<file path="config.mk">
export PLATFORM = asap7
export DESIGN_NAME = xalu_seq
export DESIGN_NICKNAME = d
export VERILOG_FILES = /design/src/rtl/xalu_pkg.sv /design/src/rtl/xalu_core.sv /design/src/rtl/xalu_seq.sv
export SDC_FILE = /design/constraint.sdc
export NUM_CORES = 1
export LEC_CHECK = 0
export BUFFER_PORTS_ARGS = -buffer_cell BUFx2_ASAP7_75t_R
export CORE_MARGIN = 2.5
export CORE_UTILIZATION = 55
export CORNER = BC
export CTS_CLUSTER_SIZE = 30
export DETAILED_ROUTE_END_ITERATION = 7
export PLACE_DENSITY = 0.84
export SLEW_MARGIN = 20
export SYNTH_ARGS = -nofsm -noshare
export SYNTH_HDL_FRONTEND = slang
export SYNTH_SLANG_ARGS = --single-unit
</file>
<file path="constraint.sdc">
# times in ps, capacitances in fF
create_clock -name clk -period 550 [get_ports clk]
set_input_delay 55 -clock clk [delete_from_list [all_inputs] [get_ports clk]]
set_output_delay 55 -clock clk [all_outputs]
set_load 1 [all_outputs]
</file>
<file path="src/rtl/xalu_pkg.sv">
`default_nettype none
// ============================================================================
//  Module      : xalu_pkg
//  Description : Shared types and constants for the sequential ALU slice.
//                This package holds the function-code enum, the controller
//                state enum and the result value returned for an illegal op.
//                The optional multiplier is selected by the XALU_MUL_EN
//                macro in xalu_seq.
//  Revision    : 1.0  initial release
// ============================================================================
package xalu_pkg;

    // Function codes. Codes 10-15 are illegal. Code 9 is illegal when the
    // multiplier is not built.
    typedef enum logic [3:0] {
        OP_ADD   = 4'd0,
        OP_AND   = 4'd1,
        OP_OR    = 4'd2,
        OP_XOR   = 4'd3,
        OP_PASSA = 4'd4,
        OP_PASSB = 4'd5,
        OP_SHR   = 4'd6,
        OP_SHL   = 4'd7,
        OP_SUB   = 4'd8,
        OP_MUL   = 4'd9
    } op_e;

    // Controller states. The encoding is fixed so that it stays
    // legacy-compatible.
    typedef enum logic [1:0] {
        ST_IDLE  = 2'd0,
        ST_SHIFT = 2'd1,
        ST_MUL   = 2'd2,
        ST_DONE  = 2'd3
    } state_e;

    // Raw result for an illegal op. It is sliced to the datapath width at
    // the point of use.
    localparam logic [31:0] c_ILLEGAL_RESULT = 32'h0000_0000;

    // SHR and SHL are the two serial shift codes.
    function automatic logic is_shift_op(input logic [3:0] op);
        return (op == OP_SHR) || (op == OP_SHL);
    endfunction

endpackage
`default_nettype wire

</file>
<file path="src/rtl/xalu_core.sv">
`default_nettype none
// ============================================================================
//  Module      : xalu_core
//  Description : Combinational single-cycle ALU functions: ADD, AND, OR, XOR,
//                PASSA, PASSB and SUB, with carry out. Any other code returns
//                the illegal-op result with co = 0.
//  Revision    : 1.0  initial release
// ============================================================================
module xalu_core
    import xalu_pkg::*;
#(
    parameter int WIDTH = 8
) (
    input  logic [3:0]       i_op,
    input  logic [WIDTH-1:0] i_a,
    input  logic [WIDTH-1:0] i_b,
    input  logic             i_ci,
    output logic [WIDTH-1:0] o_result,
    output logic             o_co
);

    logic [WIDTH:0] w_add;
    logic [WIDTH:0] w_sub;

    // The extra MSB carries the adder carry-out. For SUB, a carry out means
    // there was no borrow (a >= b, unsigned).
    assign w_add = {1'b0, i_a} + {1'b0, i_b}  + {{WIDTH{1'b0}}, i_ci};
    assign w_sub = {1'b0, i_a} + {1'b0, ~i_b} + {{WIDTH{1'b0}}, 1'b1};

    // Select the function result. Logic and pass ops never produce a carry.
    always_comb begin
        o_result = c_ILLEGAL_RESULT[WIDTH-1:0];
        o_co     = 1'b0;
        case (i_op)
            OP_ADD: begin
                o_result = w_add[WIDTH-1:0];
                o_co     = w_add[WIDTH];
            end
            OP_AND:   o_result = i_a & i_b;
            OP_OR:    o_result = i_a | i_b;
            OP_XOR:   o_result = i_a ^ i_b;
            OP_PASSA: o_result = i_a;
            OP_PASSB: o_result = i_b;
            OP_SUB: begin
                o_result = w_sub[WIDTH-1:0];
                o_co     = w_sub[WIDTH];
            end
            default: begin
                o_result = c_ILLEGAL_RESULT[WIDTH-1:0];
                o_co     = 1'b0;
            end
        endcase
    end

endmodule
`default_nettype wire

</file>
<file path="src/rtl/xalu_seq.sv">
`default_nettype none
// ============================================================================
//  Module      : xalu_seq
//  Description : Sequential ALU with a valid/ready request and result
//                handshake. Single-cycle ops come from xalu_core. SHR and SHL
//                shift one bit per cycle. When the XALU_MUL_EN macro is
//                defined, op 9 is a shift-add multiply that takes WIDTH
//                cycles.
//  Config      : XALU_MUL_EN - build the serial multiplier (op 9).
//  Revision    : 1.0  initial release
// ============================================================================
module xalu_seq
    import xalu_pkg::*;
#(
    parameter int WIDTH = 8
) (
    input  logic             clk,
    input  logic             rst,
    input  logic             in_valid,
    output logic             in_ready,
    input  logic [3:0]       op,
    input  logic [WIDTH-1:0] a,
    input  logic [WIDTH-1:0] b,
    input  logic             ci,
    input  logic             com,
    output logic             out_valid,
    input  logic             out_ready,
    output logic [WIDTH-1:0] result,
    output logic             co,
    output logic             equ,
    output logic             zero,
    output logic             neg_zero,
    output logic             busy
);

    localparam int SHAMT_W = $clog2(WIDTH);
    // One bit wider than the shift amount, so the counter can also hold
    // WIDTH for the multiplier.
    localparam int CNT_W   = SHAMT_W + 1;

    localparam logic [CNT_W-1:0] c_CNT_ONE = CNT_W'(1);

    // Controller state and per-operation context
    state_e             r_state;
    state_e             w_state_nxt;
    logic [CNT_W-1:0]   r_cnt;
    logic [WIDTH-1:0]   r_acc;
    logic               r_shr;
    logic               r_ci;
    logic               r_com;
    logic               r_equ_cap;

    // Registered outputs
    logic               r_out_valid;
    logic [WIDTH-1:0]   r_result;
    logic               r_co;
    logic               r_equ;
    logic               r_zero;
    logic               r_neg_zero;

    // Signals that load a final result into the output registers
    logic               w_accept;
    logic               w_load;
    logic [WIDTH-1:0]   w_raw_res;
    logic               w_raw_co;
    logic               w_fin_com;
    logic               w_fin_equ;
    logic [WIDTH-1:0]   w_fin_res;

    logic [SHAMT_W-1:0] w_k;
    logic [WIDTH-1:0]   w_core_res;
    logic               w_core_co;
    logic [WIDTH-1:0]   w_shift_nxt;
    logic               w_shift_co;

`ifdef XALU_MUL_EN
    // Product register {hi, lo}. lo starts as the multiplier and is
    // consumed one bit per step as the partial sums shift down into it.
    logic [WIDTH-1:0]   r_mul_a;
    logic [WIDTH-1:0]   r_mul_hi;
    logic [WIDTH-1:0]   r_mul_lo;
    logic [WIDTH:0]     w_mul_sum;
    logic [WIDTH-1:0]   w_mul_hi_nxt;
    logic [WIDTH-1:0]   w_mul_lo_nxt;

    assign w_mul_sum    = {1'b0, r_mul_hi} + (r_mul_lo[0] ? {1'b0, r_mul_a} : {(WIDTH+1){1'b0}});
    assign w_mul_hi_nxt = w_mul_sum[WIDTH:1];
    assign w_mul_lo_nxt = {w_mul_sum[0], r_mul_lo[WIDTH-1:1]};
`endif

    assign w_accept  = (r_state == ST_IDLE) && in_valid;
    assign w_k       = b[SHAMT_W-1:0];
    assign in_ready  = (r_state == ST_IDLE);
    assign busy      = (r_state != ST_IDLE);

    assign out_valid = r_out_valid;
    assign result    = r_result;
    assign co        = r_co;
    assign equ       = r_equ;
    assign zero      = r_zero;
    assign neg_zero  = r_neg_zero;

    xalu_core #(
        .WIDTH    (WIDTH)
    ) u_core (
        .i_op     (op),
        .i_a      (a),
        .i_b      (b),
        .i_ci     (ci),
        .o_result (w_core_res),
        .o_co     (w_core_co)
    );

    // One step of the serial shifter. The vacated end takes the captured ci.
    assign w_shift_nxt = r_shr ? {r_ci, r_acc[WIDTH-1:1]} : {r_acc[WIDTH-2:0], r_ci};
    assign w_shift_co  = r_shr ? r_acc[0] : r_acc[WIDTH-1];

    // The final result includes the complement mode. Both status flags
    // look at this post-complement value.
    assign w_fin_res = w_raw_res ^ {WIDTH{w_fin_com}};

    // Next state, and selection of the result that enters DONE this cycle
    always_comb begin
        w_state_nxt = r_state;
        w_load      = 1'b0;
        w_raw_res   = '0;
        w_raw_co    = 1'b0;
        w_fin_com   = r_com;
        w_fin_equ   = r_equ_cap;
        case (r_state)
            ST_IDLE: begin
                // Single-cycle results use the live inputs at acceptance
                w_fin_com = com;
                w_fin_equ = (a == b);
                if (in_valid) begin
                    if (is_shift_op(op)) begin
                        if (w_k == '0) begin
                            w_load      = 1'b1;
                            w_raw_res   = a;
                            w_state_nxt = ST_DONE;
                        end else begin
                            w_state_nxt = ST_SHIFT;
                        end
                    end
`ifdef XALU_MUL_EN
                    else if (op == OP_MUL) begin
                        w_state_nxt = ST_MUL;
                    end
`endif
                    else begin
                        w_load      = 1'b1;
                        w_raw_res   = w_core_res;
                        w_raw_co    = w_core_co;
                        w_state_nxt = ST_DONE;
                    end
                end
            end
            ST_SHIFT: begin
                if (r_cnt == c_CNT_ONE) begin
                    w_load      = 1'b1;
                    w_raw_res   = w_shift_nxt;
                    w_raw_co    = w_shift_co;
                    w_state_nxt = ST_DONE;
                end
            end
`ifdef XALU_MUL_EN
            ST_MUL: begin
                if (r_cnt == c_CNT_ONE) begin
                    w_load      = 1'b1;
                    w_raw_res   = w_mul_lo_nxt;
                    w_raw_co    = |w_mul_hi_nxt;
                    w_state_nxt = ST_DONE;
                end
            end
`endif
            ST_DONE: begin
                if (out_ready) begin
                    w_state_nxt = ST_IDLE;
                end
            end
            default: w_state_nxt = ST_IDLE;
        endcase
    end

    // State register. Reset aborts any operation in flight.
    always_ff @(posedge clk or posedge rst) begin
        if (rst) begin
            r_state <= ST_IDLE;
        end else begin
            r_state <= w_state_nxt;
        end
    end

    // Capture the request at acceptance and advance the multi-cycle datapaths
    always_ff @(posedge clk or posedge rst) begin
        if (rst) begin
            r_cnt     <= '0;
            r_acc     <= '0;
            r_shr     <= 1'b0;
            r_ci      <= 1'b0;
            r_com     <= 1'b0;
            r_equ_cap <= 1'b0;
`ifdef XALU_MUL_EN
            r_mul_a   <= '0;
            r_mul_hi  <= '0;
            r_mul_lo  <= '0;
`endif
        end else if (w_accept) begin
            r_cnt     <= {1'b0, w_k};
            r_acc     <= a;
            r_shr     <= (op == OP_SHR);
            r_ci      <= ci;
            r_com     <= com;
            r_equ_cap <= (a == b);
`ifdef XALU_MUL_EN
            r_mul_a   <= a;
            r_mul_hi  <= '0;
            r_mul_lo  <= b;
            if (op == OP_MUL) begin
                r_cnt <= CNT_W'(WIDTH);
            end
`endif
        end else if (r_state == ST_SHIFT) begin
            r_acc <= w_shift_nxt;
            r_cnt <= r_cnt - c_CNT_ONE;
        end
`ifdef XALU_MUL_EN
        else if (r_state == ST_MUL) begin
            r_mul_hi <= w_mul_hi_nxt;
            r_mul_lo <= w_mul_lo_nxt;
            r_cnt    <= r_cnt - c_CNT_ONE;
        end
`endif
    end

    // Output registers. They load on the way into DONE and hold until the
    // consumer takes the result.
    always_ff @(posedge clk or posedge rst) begin
        if (rst) begin
            r_out_valid <= 1'b0;
            r_result    <= '0;
            r_co        <= 1'b0;
            r_equ       <= 1'b0;
            r_zero      <= 1'b0;
            r_neg_zero  <= 1'b0;
        end else if (w_load) begin
            r_out_valid <= 1'b1;
            r_result    <= w_fin_res;
            r_co        <= w_raw_co;
            r_equ       <= w_fin_equ;
            r_zero      <= (w_fin_res == '0);
            r_neg_zero  <= (&w_fin_res);
        end else if ((r_state == ST_DONE) && out_ready) begin
            r_out_valid <= 1'b0;
        end
    end

endmodule
`default_nettype wire

</file>
==> results.md, run 1 <==
* Status: finished, final reports clean
* Fraction of layout cells with a size suffix above 1 at 38.0%
* Tcrit/Tclk final at 56.2%
* Num Clock Sinks at 31
* Core area at 90.8 um^2
* Peak supply drop at 3.92 mV
* Power per Cell Area at 11900 nW/um^2
* Final setup fails at 0
* Max frequency at 3240 MHz
* Crit Path Category: reg -> reg
* WP data arrival at 335 ps
* Largest net degree at the start of global routing at 32
* I/O Pins at 41
* Starting density of the core at 56.7%
* Max_slew headroom at 38.8%
* Synth async-reset ratio at 100%
* DR iter-0 viols at 187
* Total die area at 215 um^2
* Hold_buf cts at 0
* Hold depth at 3
* Synth-to-layout area growth at 8.60%
* First-pass GRT wire length at 1920 um
* Crit-path cells: AND2x4 -> AND5x1 -> AO32x1 -> AO21x1 -> AO211x2 -> OA22x2 -> XNOR2x2 -> AO32x1
* Port Buf Inserts at 40
* M2 Wirelength at 415 um
* DR vias at 4203
* Vias in the first global route at 3720
* Mean Syn Cell Area at 0.123 um^2
* Grt ovf at 0
* H-tree levels at 2
* CP max FO at 12
* # diodes at 0
* Gpl congestion at 0.625
* Post-CTS Resized at 0
* Compound-Gate Fraction of Synth Area at 31.3%
* Die Ht at 14.7 um
* Flops & latches, synth at 31
* Setup Fix Bufs, Post-CTS at 0
* CTS Buf Count at 5
* Pins Over Slew Limit at 0
* Simple-gate share of the synthesized area at 23.4%
* CP endpoint kind: register
* Die width at 14.7 um
* Hold Vio Cnt, Final at 0
* Slowest stage delay, CP at 81 ps
* Leak pwr at 32.2 nW
* Commonest non-fill, non-tap cell in the layout: INVx1
* Routed wire length at 1230 um
* Total power at 0.667 mW
* Worst Path Required at 576 ps
* Fin crit period at 309 ps
* All-Layer GR Usage at 6.78%
* Dpl hpwl at 965 um
* Cell area after technology mapping at 51.5 um^2
* Worst R2R Path Depth at 8
* M3 routed WL at 605 um
* Clock skew at 4.35 ps
* Crit start category: register
* Combinational family with the most area after synthesis: compound AO/OA/AOI/OAI gates
* Count of cell types in the netlist at 45
* # DRC at 0
* Most frequent CP cell: AO32x1
* Mapped Cells at 419
* Commonest cells after routing, fill and taps aside: 49 x INVx1, 45 x BUFx2, 37 x AO21x1, 32 x NAND2x1
* WL/cell at 2.28 um
* Top_reg_cell synth: DFFASRHQNx1
* DR vias/cell at 7.80
* XOR/XNOR share of the synthesized area at 7.47%
* Site Rows at 35
* CTS tree: done
* Critical path's slowest cell: DFFASRHQNx1
* Clk slew on worst S/H paths at 25 ps
* RSZ-0062 raised after global routing: no
* Final ANT Viol Nets at 0
* Total of max-cap violations at 0
* Register area share after synthesis at 22.8%
* Clk buf depth at 2
* Worst Hold Class: in -> reg
* Yosys warning count at 1
* Sum Neg Setup Slack at 0 ps
* Nets@finish at 497
* Post-synthesis adder-cell area fraction at 4.76%
* Worst-Margin Slew at 196 ps
* Clock Latency Late Sink at 39 ps
* CTS Root Cell: BUFx2
* Drt pass-1 iters at 4
* Wire length on M4 at 163 um
kinds of logic after synthesis:
| logic type | Yosys count |
|---|---|
| compound gates | 134 |
| fa+ha+maj | 17 |
| buf+inv | 83 |
| other cells | 1 |
| simple gates | 129 |
| flops | 31 |
| xor+xnor | 24 |
per-stage QoR:
step                      area, um^2  util [%]  cells  worst slack (ps)  hold WS [ps]
after CTS                       55.9      61.6    539               244          29.4
after detailed placement        55.1      60.7    531               203          39.7
after floorplan                 52.8         -    449               241          38.0
after global routing            55.9      61.6    539               234          28.8
final                           55.9      61.6    539               241          29.2
after global placement          55.1      60.7    531               210          39.2
cell type report:
class | instances | area (um^2)
tie cells | 31 | 1.36
clock buffers | 7 | 0.773
multi-input cells | 304 | 34.5
flip-flops and latches | 31 | 11.8
fillers | 507 | 34.9
well taps | 70 | 2.04
repair buffers | 40 | 2.92
inverters | 55 | 2.55
clock inverters | 1 | 0.0729
final timing paths:
check	from	to	slack, ps
worst max register to register	r_state[1]	neg_zero	241
worst min-delay path	out_ready	out_valid	29
worst max-delay path	r_state[1]	neg_zero	241
min in group asynchronous	rst	r_state[1]	61
worst min register to register	equ	equ	40
max in group asynchronous	rst	result[7]	456
per-layer routing:
layer / global-route usage, % / vias up / part of all wire, %
M4: 1.92 / 28 / 13
M5: 1.90 / 0 / 3.4
M6: 0 / 0 / 0
M2: 15.3 / 2287 / 34
M7: 0 / - / 0
M1: - / 1559 / -
M3: 13.6 / 329 / 49
sequential cells by signal (all words and copies together) (netlist names), 2 cells and up:
register	count
r_acc	8
r_cnt	4
result	8
r_state	2
where the power goes:
group	switching [mW]	internal, mW
Clock	0.0323	0.0335
Combinational	0.198	0.220
Sequential	0.0396	0.145
critical path, delay by kind of cell (launching register included):
kind	cells	cell delay, ps
AOI/OAI and AO/OA	5	110
DFF	1	81
and+or+nand+nor	2	75
xor gates and xnor gates	1	22
synth_stat cells (3+ instances only):
master,number,share of area (%)
OAI21x1,4,0.91
AND2x4,3,0.85
OR2x2,4,0.68
BUFx6f,7,2.0
AO21x1,37,6.3
BUFx2,14,2.0
AO221x1,9,2.5
XNOR2x2,17,5.3
XOR2x2,7,2.2
AND4x1,7,1.4
MAJx2,14,3.6
OR3x1,8,1.4
AND2x2,25,4.2
OA21x2,27,5.3
NAND2x1,32,5.4
AO32x1,10,2.3
AND5x1,4,0.91
FAx1,3,1.2
NOR2x1,12,2.0
AOI21x1,8,1.8
BUFx3,6,1.0
AO222x2,11,3.7
AO22x1,6,1.5
INVx1,49,4.2
INVx3,4,0.57
OR4x1,6,1.2
AND3x1,22,3.7
OA211x2,7,1.6
DFFASRHQNx1,31,23
AOI211x1,4,1.4
(Power assumes the default switching activity.)
==> run 2: changes to the inputs <==
--- a/config.mk
+++ b/config.mk
@@ -11,7 +11,7 @@
 export CORNER = BC
 export CTS_CLUSTER_SIZE = 30
 export DETAILED_ROUTE_END_ITERATION = 7
-export PLACE_DENSITY = 0.84
+export PLACE_DENSITY = 0.87
 export SLEW_MARGIN = 20
 export SYNTH_ARGS = -nofsm -noshare
 export SYNTH_HDL_FRONTEND = slang
==> constraint.sdc (replaced) <==
# times in ps, capacitances in fF
create_clock -name clk -period 280 [get_ports clk]
set_input_delay 28 -clock clk [delete_from_list [all_inputs] [get_ports clk]]
set_output_delay 28 -clock clk [all_outputs]
set_load 1 [all_outputs]
==> run 2 against run 1 <==
Compared with the run above: combinational power grew 110%; final area increased by 5.2%; setup slack worse by 230 ps; utilization grew 3.2 points; non-clock buffer count is 32 higher; critical path depth increased by 5; die area did not move; sequential power rose by 85%; largest cell class unchanged; flip-flop and latch count did not move; wire length down 0.98%; highest routed layer unchanged.
==> results.md, run 2 (synthesized netlist as in run 1, its figures left out) <==
* Peak supply drop at 8.93 mV (+130%)
* Hold Vio Cnt, Final at 0 (unchanged)
* Final core utilization at 64.8% (+3.2 points)
* Port Buf Inserts at 40 (unchanged)
* Final ANT Viol Nets at 0 (unchanged)
* Clock skew at 4.02 ps (-0.329 ps)
* DR vias at 4332 (+3.1%)
* First-pass GRT wire length at 1920 um (unchanged)
* Site Rows at 35 (unchanged)
* Clk slew on worst S/H paths at 24 ps (about the same)
* CTS tree: done
* Vias in the first global route at 3990 (+7.3%)
* Die Ht at 14.7 um (unchanged)
* Hold_buf cts at 0 (unchanged)
* Filler cells at 494 (-2.6%)
* DR iter-0 viols at 147 (-21%)
* Worst-Margin Slew at 194 ps (-1.63 ps)
* Wire length on M4 at 183 um (+12%)
* Leak pwr at 34.9 nW (+8.3%)
* CTS Root Cell: BUFx2
* M3 routed WL at 600 um (-0.83%)
* Total power at 1.36 mW (+100%)
* Fin crit period at 271 ps
* Fin cells at 571 (+5.9%)
* DR vias/cell at 7.59 (-2.7%)
* Tcrit/Tclk final at 96.9%
* CTS Buf Count at 5 (unchanged)
* Pins Over Slew Limit at 0 (unchanged)
* Fraction of layout cells with a size suffix above 1 at 42.1% (+4.2 points)
* WP data arrival at 297 ps (-38 ps)
* Max frequency at 3690 MHz
* H-tree levels at 2 (unchanged)
* Largest net degree at the start of global routing at 32 (unchanged)
* CP endpoint kind: register
* I/O Pins at 41 (unchanged)
* Starting density of the core at 56.7% (unchanged)
* Grt ovf at 0 (unchanged)
* Gpl congestion at 0.632 (+1.2%)
* CP max FO at 7 (-5)
* Clock Latency Late Sink at 40 ps (about the same)
* Core area at 90.8 um^2 (unchanged)
* Nets@finish at 529 (+6.4%)
* Routed wire length at 1220 um (-0.98%)
* M2 Wirelength at 373 um (-10%)
* Drt pass-1 iters at 4 (unchanged)
* Worst Hold Class: in -> reg
* Commonest non-fill, non-tap cell in the layout: INVx1
* # DRC at 0 (unchanged)
* Worst Path Required at 306 ps (-270 ps)
* Max_slew headroom at 39.3% (+0.51 points)
* Hold Slack at 2.88 ps (-26.4 ps)
* Placed cell count at 563 (+6.0%)
* Crit start category: primary input
* Final setup fails at 0 (unchanged)
* # diodes at 0 (unchanged)
* Clk buf depth at 2 (unchanged)
* Num Clock Sinks at 31 (unchanged)
* Total die area at 215 um^2 (unchanged)
* Dpl hpwl at 998 um (+3.4%)
* Power per Cell Area at 23200 nW/um^2 (+94%)
* Setup Fix Bufs, Post-CTS at 0 (unchanged)
* Commonest cells after routing, fill and taps aside: 48 x INVx1, 45 x BUFx2, 37 x AO21x1, 32 x NAND2x1, 32 x BUFx3
* RSZ-0062 raised after global routing: no
* Status: finished, final reports clean
* Synth-to-layout area growth at 14.2%
* Total of max-cap violations at 0 (unchanged)
* All-Layer GR Usage at 6.78% (about the same)
* Die width at 14.7 um (unchanged)
* Post-CTS Resized at 0 (unchanged)
* Crit Path Category: in -> reg
* WL/cell at 2.13 um (-6.5%)
==> run 2: where the power goes <==
group	total, mW	internal [mW]	switching (mW)
Combinational	0.894	0.471	0.423
Sequential	0.341	0.284	0.0569
Clock	0.127	0.0658	0.0615
==> run 2: path summary, 6_finish.rpt <==
check                             to        from  slack (ps)  cells past startpoint
setup / recovery            neg_zero        a[0]           9                     13
hold / removal                  r_ci          ci           3                      2
setup reg to reg            neg_zero  r_state[1]          16                      9
hold reg to reg                  equ         equ          39                      1
max in group asynchronous  result[3]         rst         215                      2
min in group asynchronous   r_cnt[2]         rst          33                      2
==> run 2: area by class of cell <==
cell class              count  area, um^2  area share [%]
flip-flops and latches     31        11.8            20.0
clock buffers               7       0.773            1.31
clock inverters             1      0.0729           0.124
well taps                  70        2.04            3.47
tie cells                  31        1.36            2.30
repair buffers             72        5.72            9.71
inverters                  55        2.58            4.39
multi-input cells         304        34.5            58.7
==> run 2: per-layer routing <==
metal  vias up  part of all wire, %  GRT usage, %
M7           -                    0             0
M1        1623                    -             -
M3         375                   49          14.1
M6           0                    0             0
M2        2292                   31          14.0
M4          42                   15          2.31
M5           0                  4.8          2.29
==> run 2: worst max-delay path, cell delays in order <==
cell,delay (ps)
BUFx2,20
INVx2,9
AND2x4,15
FAx1,19
INVx1,17
MAJx2,26
MAJx2,22
XOR2x2,18
AO222x2,30
AO21x1,21
XNOR2x2,23
AND5x1,27
AO32x1,18
==> run 2: metrics by stage <==
stage	setup TNS, ps	setup slack, ps	area [um^2]
finish	0	8.82	58.8
global route	0	3.81	58.8
CTS	0	10.1	58.8
detailed placement	-56.6	-29.8	58.0
global placement	-51.0	-26.9	58.0
floorplan	0	0.127	53.1
==> run 3: changes to the inputs <==
--- a/config.mk
+++ b/config.mk
@@ -6,12 +6,14 @@
 export NUM_CORES = 1
 export LEC_CHECK = 0
 export BUFFER_PORTS_ARGS = -buffer_cell BUFx2_ASAP7_75t_R
+export CELL_PAD_IN_SITES_DETAIL_PLACEMENT = 0
+export CELL_PAD_IN_SITES_GLOBAL_PLACEMENT = 1
 export CORE_MARGIN = 2.5
-export CORE_UTILIZATION = 55
+export CORE_UTILIZATION = 43
 export CORNER = BC
 export CTS_CLUSTER_SIZE = 30
 export DETAILED_ROUTE_END_ITERATION = 7
-export PLACE_DENSITY = 0.87
+export PLACE_DENSITY = 0.86
 export SLEW_MARGIN = 20
 export SYNTH_ARGS = -nofsm -noshare
 export SYNTH_HDL_FRONTEND = slang
==> constraint.sdc (replaced) <==
# times in ps, capacitances in fF
create_clock -name clk -period 243 [get_ports clk]
set_input_delay 24.3 -clock clk [delete_from_list [all_inputs] [get_ports clk]]
set_output_delay 24.3 -clock clk [all_outputs]
set_load 1 [all_outputs]
==> run 3 against run 2 <==
Compared with the run above: first-iteration DRC count is 25% lower; non-clock buffer count is 66 higher; cell count is 13% higher; sequential share of layout area is 2.1 points lower; combinational power is 30% higher; clock skew is 1.6 ps lower; global-route usage is 0.53 points lower; total power is 25% higher; utilization is 7.1 points lower; via count is 5.2% higher; largest cell class unchanged; the flow now finishes with violations (negative setup slack); wire length is 9.1% higher.
==> results.md, run 3 (synthesized netlist as in run 1, its figures left out) <==
* DR vias/cell at 7.08 (-6.7%)
* Dpl hpwl at 1110 um (+11%)
* Worst-Margin Slew at 144 ps (-50.2 ps)
* Max frequency at 4040 MHz
* M3 routed WL at 686 um (+14%)
* Crit Path Category: in -> reg
* Total die area at 254 um^2 (+18%)
* Top sig layer: M6
* Leak pwr at 41.0 nW (+18%)
* Final setup fails at 2 (+2)
* # diodes at 0 (unchanged)
* Status: finished, violations left
* Final ANT Viol Nets at 0 (unchanged)
* Post-Place Worst Slack at -59.0 ps (-29.2 ps)
* All-Layer GR Usage at 6.25% (-0.53 points)
* Clk buf depth at 2 (unchanged)
* Fraction of layout cells with a size suffix above 1 at 49.5% (+7.4 points)
* Site Rows at 39 (+11%)
* Starting density of the core at 45.1% (-12 points)
* Clock skew at 2.45 ps (-1.57 ps)
* Clock Latency Late Sink at 41 ps (about the same)
* Placed cell count at 626 (+11%)
* Peak supply drop at 15.7 mV (+76%)
* Total of max-cap violations at 0 (unchanged)
* Post-route worst setup slack at -4.48 ps (-13.3 ps)
* Vias in the first global route at 4116 (+3.2%)
* Worst Hold Class: in -> reg
* Gpl congestion at 0.606 (-4.1%)
* Nets@finish at 595 (+12%)
* RSZ-0062 raised after global routing: yes
* Fin crit period at 247 ps
* Core area at 114 um^2 (+26%)
* Hold Vio Cnt, Final at 0 (unchanged)
* CTS Buf Count at 5 (unchanged)
* Worst Path Required at 269 ps (-36 ps)
* Wire length on M4 at 147 um (-20%)
* Crit start category: primary input
* Tcrit/Tclk final at 102%
* WP data arrival at 274 ps (-23 ps)
* Routed wire length at 1330 um (+9.1%)
* First-pass GRT wire length at 2070 um (+7.7%)
* CP endpoint kind: register
* # DRC at 0 (unchanged)
* Grt ovf at 0 (unchanged)
* Drt pass-1 iters at 4 (unchanged)
* DR vias at 4558 (+5.2%)
* WL/cell at 2.06 um (-3.2%)
* Failing checks: negative setup slack
* Clk slew on worst S/H paths at 14 ps (-10 ps)
* Die Ht at 15.9 um (+8.6%)
* CP max FO at 4 (-3)
* M2 Wirelength at 453 um (+21%)
* CTS tree: done
* Synth-to-layout area growth at 27.9%
* Commonest non-fill, non-tap cell in the layout: BUFx3
* Num Clock Sinks at 31 (unchanged)
* DR iter-0 viols at 110 (-25%)
* Pins Over Slew Limit at 0 (unchanged)
* Power per Cell Area at 25900 nW/um^2 (+12%)
* Die width at 15.9 um (+8.6%)
* Commonest cells after routing, fill and taps aside: 91 x BUFx3, 48 x INVx1, 39 x BUFx2, 37 x AO21x1
* CTS Root Cell: BUFx4
* H-tree levels at 2 (unchanged)
* Fin cells at 644 (+13%)
* Largest net degree at the start of global routing at 24 (-25%)
* Final core utilization at 57.6% (-7.1 points)
* I/O Pins at 41 (unchanged)
* Max_slew headroom at 55.0% (+16 points)
* Port Buf Inserts at 40 (unchanged)
run 3: stage by stage:
stage / TNS, ps / instance area (um^2) / hold WS (ps) / power (mW)
after floorplan: -66.1 / 53.1 / 29.2 / 1.25
after global placement: -228 / 63.3 / 39.3 / 1.49
after detailed placement: -237 / 63.3 / 39.5 / 1.50
after CTS: -17.2 / 65.5 / 6.05 / 1.69
after global routing: -17.0 / 65.9 / 6.73 / 1.77
final: -7.56 / 65.9 / 8.56 / 1.71
run 3: where the power goes:
part / internal, mW / switching [mW]
Sequential: 0.329 / 0.0608
Clock: 0.0951 / 0.0648
Combinational: 0.638 / 0.520
Total: 1.06 / 0.646
run 3: routing by layer:
| layer | global-route usage [%] | vias to the layer above |
|---|---|---|
| M1 | - | 1754 |
| M2 | 13.2 | 2477 |
| M3 | 13.4 | 295 |
| M4 | 1.63 | 30 |
| M5 | 1.74 | 2 |
| M6 | 0 | 0 |
| M7 | 0 | - |
run 3: critical path: stages:
cell and delay [ps]:
BUFx6f 11, FAx1 15, INVx1 14, FAx1 27, MAJx2 24, MAJx2 18
XNOR2x2 24, AO222x2 29, AO21x1 19, XNOR2x2 22, AND5x1 27, AO32x1 18
run 3: area by class of cell:
type / instances / area (um^2)
Tie cell: 31 / 1.36
Tap cell: 78 / 2.27
Timing Repair Buffer: 138 / 12.1
Multi-Input combinational cell: 304 / 34.9
Inverter: 55 / 2.58
Sequential cell: 31 / 11.8
Clock buffer: 7 / 0.919
Fill cell: 636 / 48.4
run 3: worst paths after layout:
kind	start	to	slack, ps	depth (start not counted)
min in group asynchronous	rst	result[0]	18	2
setup / recovery	a[0]	neg_zero	-4	12
hold / removal	com	r_com	9	3
hold reg to reg	equ	equ	40	1
max in group asynchronous	rst	result[1]	165	3
setup reg to reg	r_state[0]	neg_zero	-3	9
run 3: what timing repair did:
item,4_1_cts,5_1_grt
setup endpoints to repair,3,3
pin swaps,13,12
hold buffers,2,0
setup buffers,6,4
gates resized for setup,13,1
hold endpoints to repair,2,0
